File: config.mk
export PLATFORM = asap7
export DESIGN_NAME = micro_seq_flat
export DESIGN_NICKNAME = d
export VERILOG_FILES = /design/src/rtl/micro_seq_pkg.sv /design/src/rtl/micro_seq_if.sv /design/src/rtl/micro_seq_loop_ctr.sv /design/src/rtl/micro_seq.sv /design/src/flat_wrapper.sv
export SDC_FILE = /design/constraint.sdc
export NUM_CORES = 1
export LEC_CHECK = 0
export BUFFER_PORTS_ARGS = -buffer_cell BUFx2_ASAP7_75t_R
export CORE_UTILIZATION = 40
export CORNER = TC
export DETAILED_ROUTE_END_ITERATION = 7
export PLACE_DENSITY = 0.62
export SLEW_MARGIN = 20
export SYNTH_ARGS = -nofsm -noshare
export SYNTH_HDL_FRONTEND = slang
export SYNTH_SLANG_ARGS = --single-unit
File: constraint.sdc
# times in ps, capacitances in fF
create_clock -name clk -period 370 [get_ports clk]
set_input_delay 74 -clock clk [delete_from_list [all_inputs] [get_ports clk]]
set_output_delay 74 -clock clk [all_outputs]
set_load 0.5 [all_outputs]
File: src/rtl/micro_seq_pkg.sv
// Shared definitions for the shift-add multiplier micro-sequencer and its control decoder.
// Latency: n/a (types, constants and a field-extract helper only).
// Backpressure: n/a.
package micro_pkg;

    // Sequencer phases: FETCH/DECODE/EXEC are the T0/T1/T2 strobes.
    typedef enum logic [2:0] {
        IDLE,
        FETCH,
        DECODE,
        EXEC,
        DONE
    } state_t;

    localparam int INSTR_W  = 8;
    localparam int OPC_W    = 4;
    localparam int OPC_LSB  = 4;

    // Control bits carried alongside the opcode in every micro-instruction.
    localparam int END_BIT  = 3;
    localparam int LOOP_BIT = 2;
    localparam int MARK_BIT = 1;
    localparam int RSVD_BIT = 0;

    // Opcode space shared with the control decoder.
    localparam logic [OPC_W-1:0] OP_NOP      = 4'h0;
    localparam logic [OPC_W-1:0] OP_CLR_ACC  = 4'h1;
    localparam logic [OPC_W-1:0] OP_LD_MCAND = 4'h2;
    localparam logic [OPC_W-1:0] OP_ADD_COND = 4'h3;
    localparam logic [OPC_W-1:0] OP_SHR_ACC  = 4'h4;
    localparam logic [OPC_W-1:0] OP_SHR_MPLR = 4'h5;
    localparam logic [OPC_W-1:0] OP_LD_MPLR  = 4'h6;
    localparam logic [OPC_W-1:0] OP_ST_LO    = 4'h7;
    localparam logic [OPC_W-1:0] OP_STEP     = 4'h8;
    localparam logic [OPC_W-1:0] OP_ST_HI    = 4'h9;
    localparam logic [OPC_W-1:0] OP_SUB_COND = 4'hA;
    localparam logic [OPC_W-1:0] OP_SHL_ACC  = 4'hB;
    localparam logic [OPC_W-1:0] OP_CLR_CY   = 4'hC;
    localparam logic [OPC_W-1:0] OP_SET_CY   = 4'hD;
    localparam logic [OPC_W-1:0] OP_RSVD_E   = 4'hE;
    localparam logic [OPC_W-1:0] OP_HALT     = 4'hF;

    function automatic logic [OPC_W-1:0] instr_opcode(input logic [INSTR_W-1:0] w);
        return w[OPC_LSB +: OPC_W];
    endfunction

endpackage

File: src/rtl/micro_seq_if.sv
// Bundle between the micro-sequencer, its program store and the control decoder.
// Latency: n/a (wires only).
// Backpressure: none; prog_data is a combinational read of prog_addr.
interface micro_seq_if #(
    parameter int PC_W = 4
);
    import micro_pkg::*;

    logic                 start;
    logic                 mult_bit;
    logic [INSTR_W-1:0]   prog_data;
    logic [PC_W-1:0]      prog_addr;
    logic [OPC_W-1:0]     opcode;
    logic                 flag;
    logic                 T0;
    logic                 T1;
    logic                 T2;
    logic                 busy;
    logic                 done;

    modport master (
        input  start, mult_bit, prog_data,
        output prog_addr, opcode, flag, T0, T1, T2, busy, done
    );

    modport slave (
        output start, mult_bit, prog_data,
        input  prog_addr, opcode, flag, T0, T1, T2, busy, done
    );

endinterface

File: src/rtl/micro_seq_loop_ctr.sv
// Hardware loop state: iteration counter plus the marked loop-head address.
// Latency: jump/target combinational from inputs and state; state updates on the next edge.
// Backpressure: none; update strobes are single-cycle pulses from the sequencer.
module micro_loop_ctr #(
    parameter int PC_W   = 4,
    parameter int LOOP_N = 8
) (
    input  logic            clk,
    input  logic            reset,
    input  logic            load,
    input  logic            mark,
    input  logic            loop,
    input  logic [PC_W-1:0] pc,
    output logic            jump,
    output logic [PC_W-1:0] target
);

    localparam int CNT_W = (LOOP_N < 2) ? 1 : $clog2(LOOP_N + 1);

    logic [CNT_W-1:0] cnt;
    logic [PC_W-1:0]  mark_pc;

    // A MARK in the same word as LOOP makes that word its own loop head.
    assign target = mark ? pc : mark_pc;

    // Last pass (cnt==1) and an exhausted counter (cnt==0) both fall through.
    assign jump = loop && (cnt > CNT_W'(1));

    // Counter reloads on start and counts down to zero on each LOOP; never wraps below zero.
    always_ff @(posedge clk) begin
        if (reset) begin
            cnt     <= '0;
            mark_pc <= '0;
        end else begin
            if (mark) begin
                mark_pc <= pc;
            end
            if (load) begin
                cnt <= CNT_W'(LOOP_N);
            end else if (loop && (cnt != '0)) begin
                cnt <= cnt - CNT_W'(1);
            end
        end
    end

endmodule

File: src/rtl/micro_seq.sv
// Three-phase (fetch/decode/execute) micro-sequencer with one hardware loop; MICRO_SEQ_STEP_EN adds single-step.
// Latency: start -> T0 next cycle; 3 cycles per instruction; done 3k+1 cycles after start for k instructions.
// Backpressure: start ignored unless idle; with MICRO_SEQ_STEP_EN, fetch stalls until step is high.
module micro_seq
    import micro_pkg::*;
#(
    parameter int PC_W   = 4,
    parameter int LOOP_N = 8
) (
    input  logic        clk,
    input  logic        reset,
`ifdef MICRO_SEQ_STEP_EN
    input  logic        step,
`endif
    micro_seq_if.master bus
);

    state_t             state_q;
    state_t             state_d;
    logic [PC_W-1:0]    pc_q;
    logic [PC_W-1:0]    pc_d;
    logic [INSTR_W-1:0] ir_q;
    logic               flag_q;

    logic               ir_ld;
    logic               flag_ld;
    logic               ctr_load;
    logic               ctr_mark;
    logic               ctr_loop;
    logic               ctr_jump;
    logic [PC_W-1:0]    ctr_target;
    logic               fetch_go;
    logic               unused_rsvd;

`ifdef MICRO_SEQ_STEP_EN
    assign fetch_go = step;
`else
    assign fetch_go = 1'b1;
`endif

    // Reserved instruction bit carries no meaning yet.
    assign unused_rsvd = ir_q[RSVD_BIT];

    micro_loop_ctr #(
        .PC_W   (PC_W),
        .LOOP_N (LOOP_N)
    ) u_loop_ctr (
        .clk    (clk),
        .reset  (reset),
        .load   (ctr_load),
        .mark   (ctr_mark),
        .loop   (ctr_loop),
        .pc     (pc_q),
        .jump   (ctr_jump),
        .target (ctr_target)
    );

    // State, program counter, instruction and flag registers.
    always_ff @(posedge clk) begin
        if (reset) begin
            state_q <= IDLE;
            pc_q    <= '0;
            ir_q    <= '0;
            flag_q  <= 1'b0;
        end else begin
            state_q <= state_d;
            pc_q    <= pc_d;
            if (ir_ld) begin
                ir_q <= bus.prog_data;
            end
            if (flag_ld) begin
                flag_q <= bus.mult_bit;
            end
        end
    end

    // Phase sequencing and end-of-execute program counter update.
    always_comb begin
        state_d  = state_q;
        pc_d     = pc_q;
        ir_ld    = 1'b0;
        flag_ld  = 1'b0;
        ctr_load = 1'b0;
        ctr_mark = 1'b0;
        ctr_loop = 1'b0;
        unique case (state_q)
            IDLE: begin
                pc_d = '0;
                if (bus.start) begin
                    state_d  = FETCH;
                    ctr_load = 1'b1;
                end
            end
            FETCH: begin
                if (fetch_go) begin
                    ir_ld   = 1'b1;
                    state_d = DECODE;
                end
            end
            DECODE: begin
                flag_ld = 1'b1;
                state_d = EXEC;
            end
            EXEC: begin
                ctr_mark = ir_q[MARK_BIT];
                if (ir_q[END_BIT]) begin
                    // END wins over LOOP and leaves pc where it is.
                    state_d = DONE;
                end else begin
                    state_d  = FETCH;
                    ctr_loop = ir_q[LOOP_BIT];
                    pc_d     = ctr_jump ? ctr_target : pc_q + PC_W'(1);
                end
            end
            DONE: begin
                state_d = IDLE;
                pc_d    = '0;
            end
            default: begin
                state_d = IDLE;
            end
        endcase
    end

    assign bus.prog_addr = pc_q;
    assign bus.opcode    = instr_opcode(ir_q);
    assign bus.flag      = flag_q;
    assign bus.T0        = (state_q == FETCH);
    assign bus.T1        = (state_q == DECODE);
    assign bus.T2        = (state_q == EXEC);
    assign bus.busy      = (state_q == FETCH) || (state_q == DECODE) || (state_q == EXEC);
    assign bus.done      = (state_q == DONE);

endmodule

File: src/flat_wrapper.sv
// flat-port wrapper written by rule: the top's interface ports become plain ports
module micro_seq_flat import micro_pkg::*;
#(
    parameter int PC_W   = 4,
    parameter int LOOP_N = 8
)
  (clk, reset, bus_start, bus_mult_bit, bus_prog_data, bus_prog_addr, bus_opcode, bus_flag, bus_T0, bus_T1, bus_T2, bus_busy, bus_done);
  micro_seq_if #(.PC_W(PC_W)) bus_i ();
  input  logic clk;
  input  logic reset;
  input wire logic [$bits(bus_i.start)-1:0] bus_start;
  input wire logic [$bits(bus_i.mult_bit)-1:0] bus_mult_bit;
  input wire logic [$bits(bus_i.prog_data)-1:0] bus_prog_data;
  output wire logic [$bits(bus_i.prog_addr)-1:0] bus_prog_addr;
  output wire logic [$bits(bus_i.opcode)-1:0] bus_opcode;
  output wire logic [$bits(bus_i.flag)-1:0] bus_flag;
  output wire logic [$bits(bus_i.T0)-1:0] bus_T0;
  output wire logic [$bits(bus_i.T1)-1:0] bus_T1;
  output wire logic [$bits(bus_i.T2)-1:0] bus_T2;
  output wire logic [$bits(bus_i.busy)-1:0] bus_busy;
  output wire logic [$bits(bus_i.done)-1:0] bus_done;
  assign bus_i.start = bus_start;
  assign bus_i.mult_bit = bus_mult_bit;
  assign bus_i.prog_data = bus_prog_data;
  assign bus_prog_addr = bus_i.prog_addr;
  assign bus_opcode = bus_i.opcode;
  assign bus_flag = bus_i.flag;
  assign bus_T0 = bus_i.T0;
  assign bus_T1 = bus_i.T1;
  assign bus_T2 = bus_i.T2;
  assign bus_busy = bus_i.busy;
  assign bus_done = bus_i.done;
  micro_seq #(.PC_W(PC_W), .LOOP_N(LOOP_N)) u_core (.clk(clk), .reset(reset), .bus(bus_i));
endmodule
File: asap7_excerpts/config.mk
# From asap7/config.mk (excerpt)
# The design's config.mk overrides what is set with ?=.
export DONT_USE_CELLS          = *x1p*_ASAP7* *xp*_ASAP7*
export DONT_USE_CELLS          += SDF* ICG*
export MIN_ROUTING_LAYER       ?= M2
export MIN_CLK_ROUTING_LAYER   ?= M4
export MAX_ROUTING_LAYER       ?= M7
File: asap7_excerpts/tech.lef
# From asap7/lef/asap7_tech_1x_201209.lef (excerpt)
LAYER M1
  TYPE ROUTING ;
  DIRECTION VERTICAL ;
  PITCH 0.036 ;
  WIDTH 0.018 ;
END M1
LAYER M2
  TYPE ROUTING ;
  DIRECTION HORIZONTAL ;
  WIDTH 0.018 ;
  PITCH 0.045 0.036 ;
END M2
LAYER M3
  TYPE ROUTING ;
  DIRECTION VERTICAL ;
  PITCH 0.036 ;
  WIDTH 0.018 ;
END M3
LAYER M4
  TYPE ROUTING ;
  DIRECTION HORIZONTAL ;
  PITCH 0.048 ;
  WIDTH 0.024 ;
END M4
LAYER M5
  TYPE ROUTING ;
  DIRECTION VERTICAL ;
  PITCH 0.048 ;
  WIDTH 0.024 ;
END M5
LAYER M6
  TYPE ROUTING ;
  DIRECTION HORIZONTAL ;
  PITCH 0.064 ;
  WIDTH 0.032 ;
END M6
LAYER M7
  TYPE ROUTING ;
  DIRECTION VERTICAL ;
  PITCH 0.064 ;
  WIDTH 0.032 ;
  TYPE ROUTING ;
  DIRECTION VERTICAL ;
END M7
# From asap7/lef/asap7sc7p5t_28_R_1x_220121a.lef (excerpt)
SITE asap7sc7p5t
  CLASS CORE ;
  SIZE 0.054 BY 0.270 ;
END asap7sc7p5t
File: asap7_excerpts/setRC.tcl
# From asap7/setRC.tcl (excerpt)
# Resistance in kohm and capacitance in fF, per um of wire. Final timing uses extracted values instead.
set_layer_rc -layer M2 -resistance 4.62311E-02 -capacitance 1.84542E-01
set_layer_rc -layer M3 -resistance 3.63251E-02 -capacitance 1.53955E-01
set_layer_rc -layer M4 -resistance 2.03083E-02 -capacitance 1.89434E-01
set_layer_rc -layer M5 -resistance 1.93005E-02 -capacitance 1.71593E-01
set_layer_rc -layer M6 -resistance 1.18619E-02 -capacitance 1.76146E-01
set_layer_rc -layer M7 -resistance 1.25311E-02 -capacitance 1.47030E-01
set_wire_rc -signal -resistance 3.23151E-02 -capacitance 1.73323E-01
set_wire_rc -clock -resistance 5.13971E-02 -capacitance 1.44549E-01
File: asap7_excerpts/cells.lib
/* Excerpt of the cell library that the flow read, with its values unchanged. Cells: for some kinds
   of gate, the type with the most total area after synthesis of the first run. It also covers part
   of the worst setup path after layout of the first run. Some of that path's arcs have their delay
   table, with only the index points near the path's slews and loads. All files have the units and
   conditions of the first. Other cells, attributes and tables are omitted. */
/* asap7/lib/NLDM/asap7sc7p5t_INVBUF_RVT_TT_nldm_220122.lib.gz */
library (asap7sc7p5t_INVBUF_RVT_TT_nldm_211120) {
  delay_model : table_lookup;
  capacitive_load_unit (1,ff);
  leakage_power_unit : "1pW";
  time_unit : "1ps";
  voltage_unit : "1V";
  input_threshold_pct_fall : 50;
  input_threshold_pct_rise : 50;
  nom_temperature : 25;
  nom_voltage : 0.7;
  output_threshold_pct_fall : 50;
  output_threshold_pct_rise : 50;
  slew_lower_threshold_pct_fall : 10;
  slew_lower_threshold_pct_rise : 10;
  slew_upper_threshold_pct_fall : 90;
  slew_upper_threshold_pct_rise : 90;
  operating_conditions (PVT_0P7V_25C) {
    process : 1;
    temperature : 25;
    voltage : 0.7;
  }
  lu_table_template (delay_template_7x7_x1) {
    variable_1 : input_net_transition;
    variable_2 : total_output_net_capacitance;
  }
  cell (BUFx2_ASAP7_75t_R) {
    area : 0.0729;
    pin (Y) {
      direction : output;
      function : "A";
      timing () {
        related_pin : "A";
        timing_sense : positive_unate;
        timing_type : combinational;
        cell_rise (delay_template_7x7_x1) {
          index_1 ("20, 40");
          index_2 ("1.44, 2.88");
          values ( \
            "22.2077, 25.515", \
            "27.6291, 31.04" \
          );
        }
      }
    }
    pin (A) {
      direction : input;
      capacitance : 0.534279;
      rise_capacitance : 0.534279;
      fall_capacitance : 0.53423;
    }
  }
  cell (INVx1_ASAP7_75t_R) {
    area : 0.04374;
    leakage_power () {
      value : 51.1588;
    }
    pin (Y) {
      direction : output;
      function : "!A";
      timing () {
        related_pin : "A";
        timing_sense : negative_unate;
        timing_type : combinational;
        cell_fall (delay_template_7x7_x1) {
          index_1 ("40, 80");
          index_2 ("0.72, 1.44, 2.88");
          values ( \
            "13.269, 17.8226, 24.5832", \
            "17.3575, 23.7179, 33.1966" \
          );
        }
      }
    }
    pin (A) {
      direction : input;
      capacitance : 0.619928;
      rise_capacitance : 0.619928;
      fall_capacitance : 0.619647;
    }
  }
  cell (INVx2_ASAP7_75t_R) {
    area : 0.05832;
    pin (Y) {
      direction : output;
      function : "!A";
      timing () {
        related_pin : "A";
        timing_sense : negative_unate;
        timing_type : combinational;
        cell_rise (delay_template_7x7_x1) {
          index_1 ("40, 80");
          index_2 ("2.88, 5.76");
          values ( \
            "20.0835, 27.8112", \
            "27.2426, 38.1003" \
          );
        }
      }
    }
    pin (A) {
      direction : input;
      capacitance : 1.19281;
      rise_capacitance : 1.19281;
      fall_capacitance : 1.19161;
    }
  }
}
/* asap7/lib/NLDM/asap7sc7p5t_OA_RVT_TT_nldm_211120.lib.gz */
library (asap7sc7p5t_OA_RVT_TT_nldm_211120) {
  cell (OA211x2_ASAP7_75t_R) {
    area : 0.11664;
    leakage_power () {
      value : 158.446;
    }
    pin (Y) {
      direction : output;
      function : "(A1 * B * C) + (A2 * B * C)";
    }
    pin (A1) {
      direction : input;
      capacitance : 0.488092;
      rise_capacitance : 0.483123;
      fall_capacitance : 0.488092;
    }
    pin (A2) {
      direction : input;
      capacitance : 0.516908;
      rise_capacitance : 0.516651;
      fall_capacitance : 0.516908;
    }
    pin (B) {
      direction : input;
      capacitance : 0.393812;
      rise_capacitance : 0.393812;
      fall_capacitance : 0.387549;
    }
    pin (C) {
      direction : input;
      capacitance : 0.404454;
      rise_capacitance : 0.404454;
      fall_capacitance : 0.395856;
    }
  }
}
/* asap7/lib/NLDM/asap7sc7p5t_SEQ_RVT_TT_nldm_220123.lib */
library (asap7sc7p5t_SEQ_RVT_TT_nldm_220123) {
  lu_table_template (delay_template_7x7) {
    variable_1 : input_net_transition;
    variable_2 : total_output_net_capacitance;
  }
  cell (DFFHQNx1_ASAP7_75t_R) {
    area : 0.2916;
    leakage_power () {
      value : 229.737;
    }
    pin (QN) {
      direction : output;
      function : "IQN";
      timing () {
        related_pin : "CLK";
        timing_sense : non_unate;
        timing_type : rising_edge;
        cell_rise (delay_template_7x7) {
          index_1 ("20, 40, 80");
          index_2 ("5.76, 11.52");
          values ( \
            "77.9935, 101.628", \
            "83.3979, 107.046", \
            "90.8352, 114.478" \
          );
        }
      }
    }
    pin (CLK) {
      direction : input;
      capacitance : 0.474736;
      rise_capacitance : 0.474467;
      fall_capacitance : 0.474736;
    }
    pin (D) {
      direction : input;
      capacitance : 0.558822;
      rise_capacitance : 0.558822;
      fall_capacitance : 0.555706;
    }
    ff (IQN,IQNN) {
      clocked_on : "CLK";
      next_state : "!D";
    }
  }
}
/* asap7/lib/NLDM/asap7sc7p5t_SIMPLE_RVT_TT_nldm_211120.lib.gz */
library (asap7sc7p5t_SIMPLE_RVT_TT_nldm_211120) {
  lu_table_template (delay_template_7x7_x1) {
    variable_1 : input_net_transition;
    variable_2 : total_output_net_capacitance;
  }
  cell (AND2x2_ASAP7_75t_R) {
    area : 0.08748;
    leakage_power () {
      value : 149.786;
    }
    pin (Y) {
      direction : output;
      function : "(A * B)";
    }
    pin (A) {
      direction : input;
      capacitance : 0.483326;
      rise_capacitance : 0.483326;
      fall_capacitance : 0.470103;
    }
    pin (B) {
      direction : input;
      capacitance : 0.526322;
      rise_capacitance : 0.526025;
      fall_capacitance : 0.526322;
    }
  }
  cell (OR2x2_ASAP7_75t_R) {
    area : 0.08748;
    leakage_power () {
      value : 150.186;
    }
    pin (Y) {
      direction : output;
      function : "(A) + (B)";
    }
    pin (A) {
      direction : input;
      capacitance : 0.506717;
      rise_capacitance : 0.495458;
      fall_capacitance : 0.506717;
    }
    pin (B) {
      direction : input;
      capacitance : 0.520764;
      rise_capacitance : 0.520764;
      fall_capacitance : 0.519559;
    }
  }
  cell (OR3x1_ASAP7_75t_R) {
    area : 0.08748;
    pin (Y) {
      direction : output;
      function : "(A) + (B) + (C)";
      timing () {
        related_pin : "B";
        timing_sense : positive_unate;
        timing_type : combinational;
        cell_fall (delay_template_7x7_x1) {
          index_1 ("20, 40, 80");
          index_2 ("2.88, 5.76, 11.52");
          values ( \
            "40.4876, 50.7821, 69.9154", \
            "45.0603, 55.3883, 74.5117", \
            "52.2006, 62.8343, 82.1971" \
          );
        }
      }
    }
    pin (A) {
      direction : input;
      capacitance : 0.591509;
      rise_capacitance : 0.591509;
      fall_capacitance : 0.589412;
    }
    pin (B) {
      direction : input;
      capacitance : 0.553062;
      rise_capacitance : 0.541743;
      fall_capacitance : 0.553062;
    }
    pin (C) {
      direction : input;
      capacitance : 0.553348;
      rise_capacitance : 0.540973;
      fall_capacitance : 0.553348;
    }
  }
}
# Cells and area after synthesis of the first run, for the excerpt's cell types
# synth_cell_usage
cell	n	total_area_um2
DFFHQNx1	23	6.707
OA211x2	11	1.283
AND2x2	11	0.962
INVx1	19	0.831
OR2x2	9	0.787
BUFx2	6	0.437
OR3x1	3	0.262
INVx2	1	0.058
types not in the excerpt (15)	51	5.424
total	134	16.752

# Cell delays on the worst setup path of the routed design of the first run
# With extracted wires. A load is pins plus wire; the timer also models wire resistance, so a delay can differ from the table's value at that load.
# layout_launch
path_type	register to output
launch_clock_arrival_ps	49.1
# layout_arcs
cell	pins	edge_in_out	input_wire_delay_ps	input_transition_ps	load_cap_fF	cell_delay_ps
DFFHQNx1	CLK to QN	rise to rise	0.0	40.3	7.14	88.7
INVx1	A to Y	rise to fall	0.7	74.9	2.61	30.3
OR3x1	B to Y	fall to fall	0.1	35.1	5.99	54.3
INVx2	A to Y	fall to rise	1.4	50.0	5.24	28.7
BUFx2	A to Y	rise to rise	0.3	35.2	0.74	24.7
# layout_path_end
arrival_time_ps	278.4
required_time_ps	296.0
setup_slack_ps	17.6

==> out/qor.csv, run 1 <==
stage;metric;value;unit
outcome;status;finished, final reports clean;
synth;ys_seq_area_share;40.0;%
sta;finalCritPeriodShare;95.2;%
final_layout;area_delta_synth_final;16.3;%
synth;ys_top_cells_by_area;DFFHQNx1 40%, OA211x2 7.7%, AND2x2 5.7%, INVx1 5.0%, OR2x2 4.7%;
grt;track_usage;5.59;%
clock_network;post_cts_resized;0;
critical_path;end_kind;primary output;
routing;avgViaCountPerCell;5.94;
routing;drc;0;
clock_network;cts-buffers-inserted;3;
synth;synth_compound_area_share;19.5;%
synth;synth_area_leader_cell;DFFHQNx1;
grt;grt_overflow;0;
clock_network;holdBufCountCts;0;
routing;ant_nets;0;
synth;avgSynthCellArea;0.125;µm²
final_layout;nets;167;
synth;synthAdderAreaFrac;0;%
synth;synth.most_common_cell;DFFHQNx1;
grt;grt_pass1_wl;496;µm
synth;synth_top_area_share;40.0;%
critical_path;required;296;ps
routing;drt-m2-wl;117;µm
critical_path;start_kind;flop;
synth;ys_ff_latch;23;
routing;wl_m4;20;µm
final_layout;fin_util;48.8;%
final_layout;drive_above_1_share;44.8;%
sta;fmaxAchievable;2840;MHz
sta;slew_viol_final;0;
floorplan;core;39.9;µm²
routing;wl_m3;144;µm
final_layout;instances_no_fill;200;
placed_design;dp.cells;196;
synth;synth_cell_types;23;
clock_network;clock-sinks;23;
final_layout;n_antenna_cell;0;
synth;synth_xor_area_share;2.87;%
placed_design;placed_area;19.1;µm²
synth;syn_inst;134;
power;p_clk_share;27.1;%
sta;skew;4.25;ps
power;ir_drop;2.69;mV
placed_design;gp_congestion;0.474;
sta;tightest_slew;102;ps
routing;wl;302;µm
critical_path;arrival;278;ps
critical_path;worstPathMaxFanout;9;
synth;synth_flop_cell;DFFHQNx1;
grt;grt_pass1_vias;1170;
clock_network;cts_root_buf;BUFx2;
floorplan;die_area;71.8;µm²
routing;dr.pass1.iters;2;
job;cap_violations;0;
sta;finalHoldViolCount;0;
power;p_leak;18.2;nW
power;power_frac_comb;19.0;%
power;finalPower;0.158;mW
routing;vias;1188;
sta;slew_headroom;68.2;%
floorplan;boundaryPins;26;
synth;synth_comb_area_leader;simple AND/OR/NAND/NOR gates;
synth;syn_area;16.8;µm²
synth;synth_nets;146;
sta;period_needed;352;ps
placed_design;place_ws;79.6;ps
grt;grt_max_degree;19;
critical_path;path_class;reg2out;
synth;synthSimpleGateAreaFrac;27.1;%
clock_network;clock_path_buffers;2;
synth;async_flop_share;0;%
routing;drtIter0Drc;16;
power;p_int;0.116;mW
clock_network;clk_pin_slew_worst_paths;40;ps
placed_design;portBuffers;24;
sta;rsz0062_at_grt;false;
sta;whs;37.7;ps
power;netSwitchingPower;0.0415;mW
placed_design;dp_hpwl;236;µm
floorplan;start_util;42.0;%
synth;synth_commonest_cells;23 x DFFHQNx1, 19 x INVx1, 11 x AND2x2, 11 x OA211x2, 9 x OR2x2;
hold_path;hp-class;in2reg;
critical_path;r2r_setup_slack;91;ps
floorplan;die_x;8.47;µm
power;p_per_area;8090;nW/µm²
clock_network;postCtsSetupRepairBufs;0;
floorplan;rows;23;
final_layout;final_area;19.5;µm²
routing;wl_per_cell;1.51;µm
power;switching_share;26.3;%
sta;timing.setup.tns;0;ps
sta;setup_viol;0;
power;seqPwrFrac;53.9;%
clock_network;h-tree-depth;1;
synth;ys_warn_count;1;
clock_network;cts_tree;done;
floorplan;die_h;8.47;µm
sta;setup_slack;17.6;ps
clock_network;clock_latency;49;ps
cells by family after synthesis:
logic type	after synthesis
xor gates and xnor gates	3
and+or+nand+nor	49
DFF	23
buffers and inverters	29
AOI/OAI and AO/OA	30
critical path, stage by stage (launching register included):
cell      delay (ps)
DFFHQNx1          89
INVx1             30
OR3x1             54
INVx2             29
BUFx2             25
placed cells by master (no fill, tap or decap), drive strengths merged:
cell,netlist,layout
BUF,9,29
DFFHQN,23,23
INV,20,20
AND2,11,11
OA211,11,11
OR2,9,9
AO21,8,8
NOR2,7,7
AND4,7,7
AND3,6,6
OA21,4,4
OR3,4,4
AOI21,3,3
AO32,3,3
XNOR2,3,3
NAND2,2,2
NAND3,1,1
AND5,1,1
OR5,1,1
AOI211,1,1
worst paths after layout:
path                                      from                            to  depth (start not counted)
setup / recovery             u_core.state_q[1]                        bus_T0                          4
hold / removal                           reset  u_core.u_loop_ctr.mark_pc[1]                          2
setup reg to reg             u_core.state_q[0]      u_core.u_loop_ctr.cnt[2]                          5
hold reg to reg   u_core.u_loop_ctr.mark_pc[1]  u_core.u_loop_ctr.mark_pc[1]                          2
area by class of cell:
| cell class | instances | area, µm² |
|---|---|---|
| Fill cell | 227 | 20.4 |
| Multi-Input combinational cell | 82 | 8.28 |
| Inverter | 20 | 0.889 |
| Clock buffer | 4 | 0.423 |
| Timing Repair Buffer | 25 | 1.84 |
| Sequential cell | 23 | 6.71 |
| Tap cell | 46 | 1.34 |
sequential cells by signal, summed over array words and instances (netlist names):
name,cells
u_core.state_q,3
u_core.u_loop_ctr.cnt,4
u_core.ir_q,7
u_core.u_loop_ctr.mark_pc,4
u_core.bus.flag,1
u_core.bus.prog_addr,4
metal layers:
metal,vias up,share of wire (%),GRT usage (%)
M7,-,0,0
M1,491,-,-
M2,618,39,11.9
M6,0,0,0
M5,0,6.6,2.84
M4,22,6.6,1.62
M3,57,48,11.0
power groups by stage:
stage | Combinational, mW | Sequential, mW | Clock [mW]
floorplan | 0.0272 | 0.0861 | 0
global placement | 0.0297 | 0.0882 | 0
detailed placement | 0.0301 | 0.0884 | 0
CTS | 0.0303 | 0.0850 | 0.0429
global route | 0.0318 | 0.0853 | 0.0448
finish | 0.0300 | 0.0849 | 0.0427
No activity file was read; power rests on OpenSTA's default activity.
==> run 2, diff against run 1 <==
--- a/config.mk
+++ b/config.mk
@@ -13,4 +13,6 @@
 export SLEW_MARGIN = 20
 export SYNTH_ARGS = -nofsm -noshare
 export SYNTH_HDL_FRONTEND = slang
+export SYNTH_HIERARCHICAL = 1
+export SYNTH_MINIMUM_KEEP_SIZE = 0
 export SYNTH_SLANG_ARGS = --single-unit
==> run 2 against run 1 <==
Compared with the run above:
- flip-flop and latch count stayed put
- sequential share of layout area is 0.78 points lower
- highest routed layer unchanged
- synthesized cell count is 3.0% higher
- wire length is 6.0% lower
- setup slack better by 12 ps
- cell count is 2.5% higher
- worst hold slack better by 5.7 ps
- non-clock buffer count is 1 lower
- total power is 0.32% higher
- fmax is 3.6% higher
- combinational power hardly changed
- die area is 2.4% higher
==> out/qor.csv, run 2 <==
stage;metric;value;unit
outcome;status;finished, final reports clean;
grt;grt_max_degree;17;
clock_network;h-tree-depth;1;
routing;drtIter0Drc;27;
synth;synth_nets;150;
critical_path;path_class;reg2out;
synth;synth_cell_types;30;
routing;wl_per_cell;1.39;µm
job;cap_violations;0;
clock_network;clock-sinks;23;
sta;fmaxAchievable;2940;MHz
clock_network;clock_path_buffers;2;
power;finalPower;0.158;mW
routing;dr.pass1.iters;2;
floorplan;core;42.3;µm²
power;p_leak;19.1;nW
synth;synth_area_leader_cell;DFFHQNx1;
placed_design;dp.cells;201;
grt;grt_pass1_wl;486;µm
synth;synth_commonest_cells;23 x DFFHQNx1, 21 x INVx1, 11 x OA211x2;
final_layout;n_antenna_cell;0;
critical_path;start_kind;flop;
clock_network;clock_latency;50;ps
routing;wl;284;µm
critical_path;end_kind;primary output;
synth;synth.most_common_cell;DFFHQNx1;
grt;track_usage;5.03;%
placed_design;portBuffers;24;
sta;whs;43.4;ps
clock_network;cts_tree;done;
final_layout;final_cell_mix;27 x BUFx2, 23 x DFFHQNx1, 21 x INVx1;
clock_network;holdBufCountCts;0;
clock_network;clk_pin_slew_worst_paths;43;ps
routing;ant_nets;0;
final_layout;largest_reg_flops;7;
final_layout;drive_above_1_share;47.1;%
floorplan;boundaryPins;26;
sta;period_needed;340;ps
clock_network;post_cts_resized;0;
critical_path;required;296;ps
synth;synth_top_area_share;38.8;%
synth;ys_top_cells_by_area;DFFHQNx1 39%, OA211x2 7.4%, INVx1 5.3%, NOR2x1 4.6%, AND2x4 3.4%;
sta;timing.setup.tns;0;ps
critical_path;worstPathMaxFanout;10;
grt;grt_pass1_vias;1074;
sta;slew_headroom;72.1;%
final_layout;instances_no_fill;205;
floorplan;rows;24;
synth;syn_inst;138;
synth;syn_area;17.3;µm²
sta;finalHoldViolCount;0;
floorplan;die_area;73.5;µm²
hold_path;hp-class;in2reg;
power;ir_drop;2.07;mV
clock_network;postCtsSetupRepairBufs;0;
sta;slew_viol_final;0;
sta;finalCritPeriodShare;91.9;%
routing;vias;1164;
critical_path;arrival;266;ps
floorplan;die_h;8.57;µm
placed_design;dp_hpwl;224;µm
synth;ys_warn_count;34;
sta;rsz0062_at_grt;false;
routing;avgViaCountPerCell;5.68;
final_layout;top_register;u_core/ir_q;
synth;synth_flop_cell;DFFHQNx1;
sta;skew;5.63;ps
final_layout;nets;170;
placed_design;gp_congestion;0.491;
synth;avgSynthCellArea;0.125;µm²
clock_network;cts_root_buf;BUFx2;
clock_network;cts-buffers-inserted;3;
synth;async_flop_share;0;%
grt;grt_overflow;0;
routing;drc;0;
final_layout;final_common_cell;BUFx2;
sta;setup_viol;0;
power;p_per_area;7930;nW/µm²
sta;tightest_slew;89.2;ps
floorplan;die_x;8.57;µm
floorplan;start_util;40.8;%
synth;ys_seq_area_share;38.8;%
synth;ys_ff_latch;23;
final_layout;area_delta_synth_final;15.4;%
[run 2: metal layers]
layer	track usage, %	vias up	wire [µm]
M1	-	493	-
M2	11.0	606	117
M3	9.37	46	132
M4	1.54	19	17
M5	2.70	0	16
M6	0	0	0
M7	0	-	0
[run 2: power by group]
part / internal, mW / switching (mW)
Clock: 0.0197 / 0.0235
Sequential: 0.0799 / 0.00480
Combinational: 0.0172 / 0.0131
Total: 0.117 / 0.0414
[run 2: worst paths after layout]
check / start / end / cells past startpoint / slack [ps]
setup / recovery: u_core/state_q[1] / bus_T0 / 4 / 30
hold / removal: reset / u_core/state_q[2] / 3 / 43
setup reg to reg: u_core/state_q[2] / u_core/bus.prog_addr[3] / 8 / 46
hold reg to reg: u_core/state_q[2] / u_core/state_q[0] / 1 / 68
[run 2: layout make-up]
type | instances | area (µm²)
Timing Repair Buffer | 24 | 1.75
Inverter | 24 | 1.11
Clock buffer | 4 | 0.423
Tap cell | 48 | 1.40
Fill cell | 230 | 22.4
Multi-Input combinational cell | 82 | 8.54
Sequential cell | 23 | 6.71
[run 2: kinds of logic (layout without fill, tap and decap cells)]
family / count (synthesis) / in the layout / synth area share (%)
AND/OR/NAND/NOR: 48 / 48 / 27.2
AO/OA/AOI/OAI: 32 / 32 / 20.4
flip-flops: 23 / 23 / 38.8
buffers and inverters: 33 / 52 / 11.7
XOR/XNOR: 2 / 2 / 1.86
[run 2: through the flow]
| step | util (%) | cell area [µm²] | worst slack (ps) |
|---|---|---|---|
| after floorplan | - | 17.3 | 75.7 |
| after global placement | 46.1 | 19.5 | 54.5 |
| after detailed placement | 46.1 | 19.5 | 52.2 |
| after CTS | 47.1 | 19.9 | 28.9 |
| after global routing | 47.1 | 19.9 | 16.2 |
| final | 47.1 | 19.9 | 29.8 |
[run 2: worst max-delay path, cell delays in order, from the launching register on]
cell      delay [ps]
DFFHQNx1          91
INVx3             16
OR3x1             57
INVx2             27
BUFx2             24
==> run 3, diff against run 2 <==
--- a/config.mk
+++ b/config.mk
@@ -5,12 +5,13 @@
 export SDC_FILE = /design/constraint.sdc
 export NUM_CORES = 1
 export LEC_CHECK = 0
+export ABC_AREA = 1
 export BUFFER_PORTS_ARGS = -buffer_cell BUFx2_ASAP7_75t_R
 export CORE_UTILIZATION = 40
 export CORNER = TC
 export DETAILED_ROUTE_END_ITERATION = 7
 export PLACE_DENSITY = 0.62
-export SLEW_MARGIN = 20
+export SLEW_MARGIN = 30
 export SYNTH_ARGS = -nofsm -noshare
 export SYNTH_HDL_FRONTEND = slang
 export SYNTH_HIERARCHICAL = 1
==> run 3 against run 2 <==
Compared with the run above:
- clock skew fell by 0.87 ps
- combinational power rose by 15%
- cell area rose by 10%
- sequential share of layout area fell by 3.2 points
- critical path depth rose by 7
- synthesized cell count rose by 12%
- die area rose by 10%
==> out/qor.csv, run 3 <==
stage;metric;value;unit
final_layout;drive_above_1_share;41.3;%
grt;grtUsagem2;10.1;%
grt;grt-busiest-layer;M2;
final_layout;largest_reg_flops;7;
final_layout;final_cell_mix;28 x BUFx2, 23 x DFFHQNx1, 17 x INVx1, 17 x NAND2x1, 15 x OA21x2;
sta;fmaxAchievable;3020;MHz
sta;rsz0062_at_grt;false;
clock_network;clock-sinks;23;
clock_network;cts_root_buf;BUFx2;
grt;grt_max_degree;14;
hold_path;hold_path_depth;2;
grt;grt_overflow;0;
clock_network;clock_latency;49;ps
grt;gr-usage-m4;2.10;%
sta;tightest_slew;88.4;ps
floorplan;die_area;80.9;µm²
sta;slew_headroom;72.4;%
power;ir_drop;1.33;mV
sta;finalCritPeriodShare;89.5;%
synth;async_flop_share;0;%
synth;ys_ff_latch;23;
critical_path;arrival;365;ps
sta;setup_viol;0;
floorplan;die_x;8.99;µm
floorplan;core;47.0;µm²
final_layout;nets;185;
sta;skew;4.76;ps
routing;drc;0;
sta;timing.setup.tns;0;ps
synth;synth_cell_types;27;
critical_path;rr_worst_depth;11;
routing;avgViaCountPerCell;5.23;
floorplan;start_util;41.6;%
clock_network;clk_pin_slew_worst_paths;40;ps
job;cap_violations;0;
routing;ant_nets;0;
power;p_leak;19.3;nW
critical_path;start_kind;flop;
placed_design;dp_hpwl;236;µm
placed_design;portBuffers;24;
synth;avgSynthCellArea;0.126;µm²
synth;syn_area;19.6;µm²
grt;use_m3;9.75;%
clock_network;cts-buffers-inserted;3;
clock_network;post_cts_resized;0;
critical_path;required;404;ps
synth;synth.most_common_cell;DFFHQNx1;
sta;period_needed;331;ps
outcome;status;finished, final reports clean;
sta;slew_viol_final;0;
routing;wl_per_cell;1.32;µm
final_layout;n_antenna_cell;0;
critical_path;end_kind;flop;
synth;ys_seq_area_share;34.3;%
synth;synth_flop_cell;DFFHQNx1;
synth;synth_top_area_share;34.3;%
critical_path;worstPathMaxFanout;6;
routing;dr.pass1.iters;2;
floorplan;die_h;8.99;µm
grt;track_usage;4.86;%
synth;syn_inst;155;
clock_network;clock_path_buffers;2;
synth;ys_warn_count;34;
clock_network;h-tree-depth;1;
grt;grt_pass1_vias;1215;
placed_design;gp_congestion;0.513;
final_layout;area_delta_synth_final;12.5;%
synth;synth_area_leader_cell;DFFHQNx1;
routing;vias;1161;
synth;synth_nets;167;
floorplan;rows;25;
critical_path;path_class;reg2reg;
final_layout;top_register;u_core/ir_q;
sta;finalHoldViolCount;0;
routing;drtIter0Drc;9;
synth;synth_commonest_cells;23 x DFFHQNx1, 17 x INVx1, 17 x NAND2x1;
hold_path;hp-class;in2reg;
clock_network;postCtsSetupRepairBufs;0;
clock_network;holdBufCountCts;0;
clock_network;cts_tree;done;
final_layout;final_common_cell;BUFx2;
floorplan;boundaryPins;26;
power;p_per_area;6840;nW/µm²
grt;grt_pass1_wl;499;µm
sta;whs;39.7;ps
routing;wl;292;µm
synth;ys_top_cells_by_area;DFFHQNx1 34%, AOI21x1 8.3%, OA21x2 7.8%, NAND2x1 7.6%, OAI21x1 5.4%;
==> run 3: changes by cell type in the layout (fill, tap and decap cells not counted), sizes merged, moves of 4 or more <==
cell / previous run / this run
AO21: 9 / 1
NOR3: 0 / 4
OA211: 11 / 0
AND2: 10 / 5
OR3: 6 / 0
OAI21: 1 / 9
OA21: 5 / 15
NOR2: 9 / 13
NAND2: 4 / 18
AOI21: 2 / 14
==> run 3: kinds of logic (layout without fill, tap and decap cells) <==
| group | after synthesis | count (layout) | synth area share [%] |
|---|---|---|---|
| AND/OR/NAND/NOR | 51 | 51 | 27.9 |
| XOR/XNOR | 1 | 1 | 0.820 |
| flip-flops | 23 | 23 | 34.3 |
| buffers and inverters | 39 | 56 | 13.1 |
| AO/OA/AOI/OAI | 41 | 41 | 23.9 |
==> run 3: metal layers <==
metal / wire (µm) / share of wire (%) / vias to the layer above
M7: 0 / 0 / -
M6: 0 / 0 / 0
M1: - / - / 512
M3: 143 / 49 / 44
M2: 121 / 41 / 591
M5: 7 / 2.4 / 0
M4: 19 / 6.5 / 14
==> run 3: final timing paths <==
kind / from / to / slack [ps]
setup / recovery: u_core/state_q[2] / u_core/bus.prog_addr[3] / 39
hold / removal: bus_prog_data[5] / u_core/ir_q[5] / 40
setup reg to reg: u_core/state_q[2] / u_core/bus.prog_addr[3] / 39
hold reg to reg: u_core/u_loop_ctr/mark_pc[0] / u_core/u_loop_ctr/mark_pc[0] / 65
==> run 3: power by group <==
group          internal, mW  switching (mW)  total, mW
Sequential           0.0794         0.00285     0.0823
Clock                0.0111          0.0225     0.0336
Combinational        0.0153          0.0194     0.0347
==> run 3: final cells by class <==
type                    instances  area [µm²]
well taps                      50        1.46
multi-input cells              93        10.3
clock buffers                   4       0.292
inverters                      27        1.43
repair buffers                 25        1.84
flip-flops and latches         23        6.71
fillers                       240        25.0
==> run 3: worst max-delay path, stage by stage, from the launching register on <==
cell	delay (ps)
DFFHQNx1	82
NAND3x2	35
NOR2x2	15
INVx1	17
NOR2x1	25
OAI21x1	17
INVx1	31
INVx2	26
NOR2x1	17
NOR3x1	19
OAI21x1	15
AOI21x1	13
==> run 3: stage by stage <==
| step | area [µm²] | utilization (%) | cells | setup slack, ps | power, mW |
|---|---|---|---|---|---|
| global route | 22.0 | 46.8 | 222 | 22.7 | 0.155 |
| CTS | 22.0 | 46.8 | 222 | 38.8 | 0.152 |
| finish | 22.0 | 46.8 | 222 | 38.7 | 0.151 |
| global placement | 21.7 | 46.2 | 218 | 48.4 | 0.120 |
| detailed placement | 21.7 | 46.2 | 218 | 46.7 | 0.121 |
| floorplan | 19.6 | - | 155 | 47.6 | 0.116 |
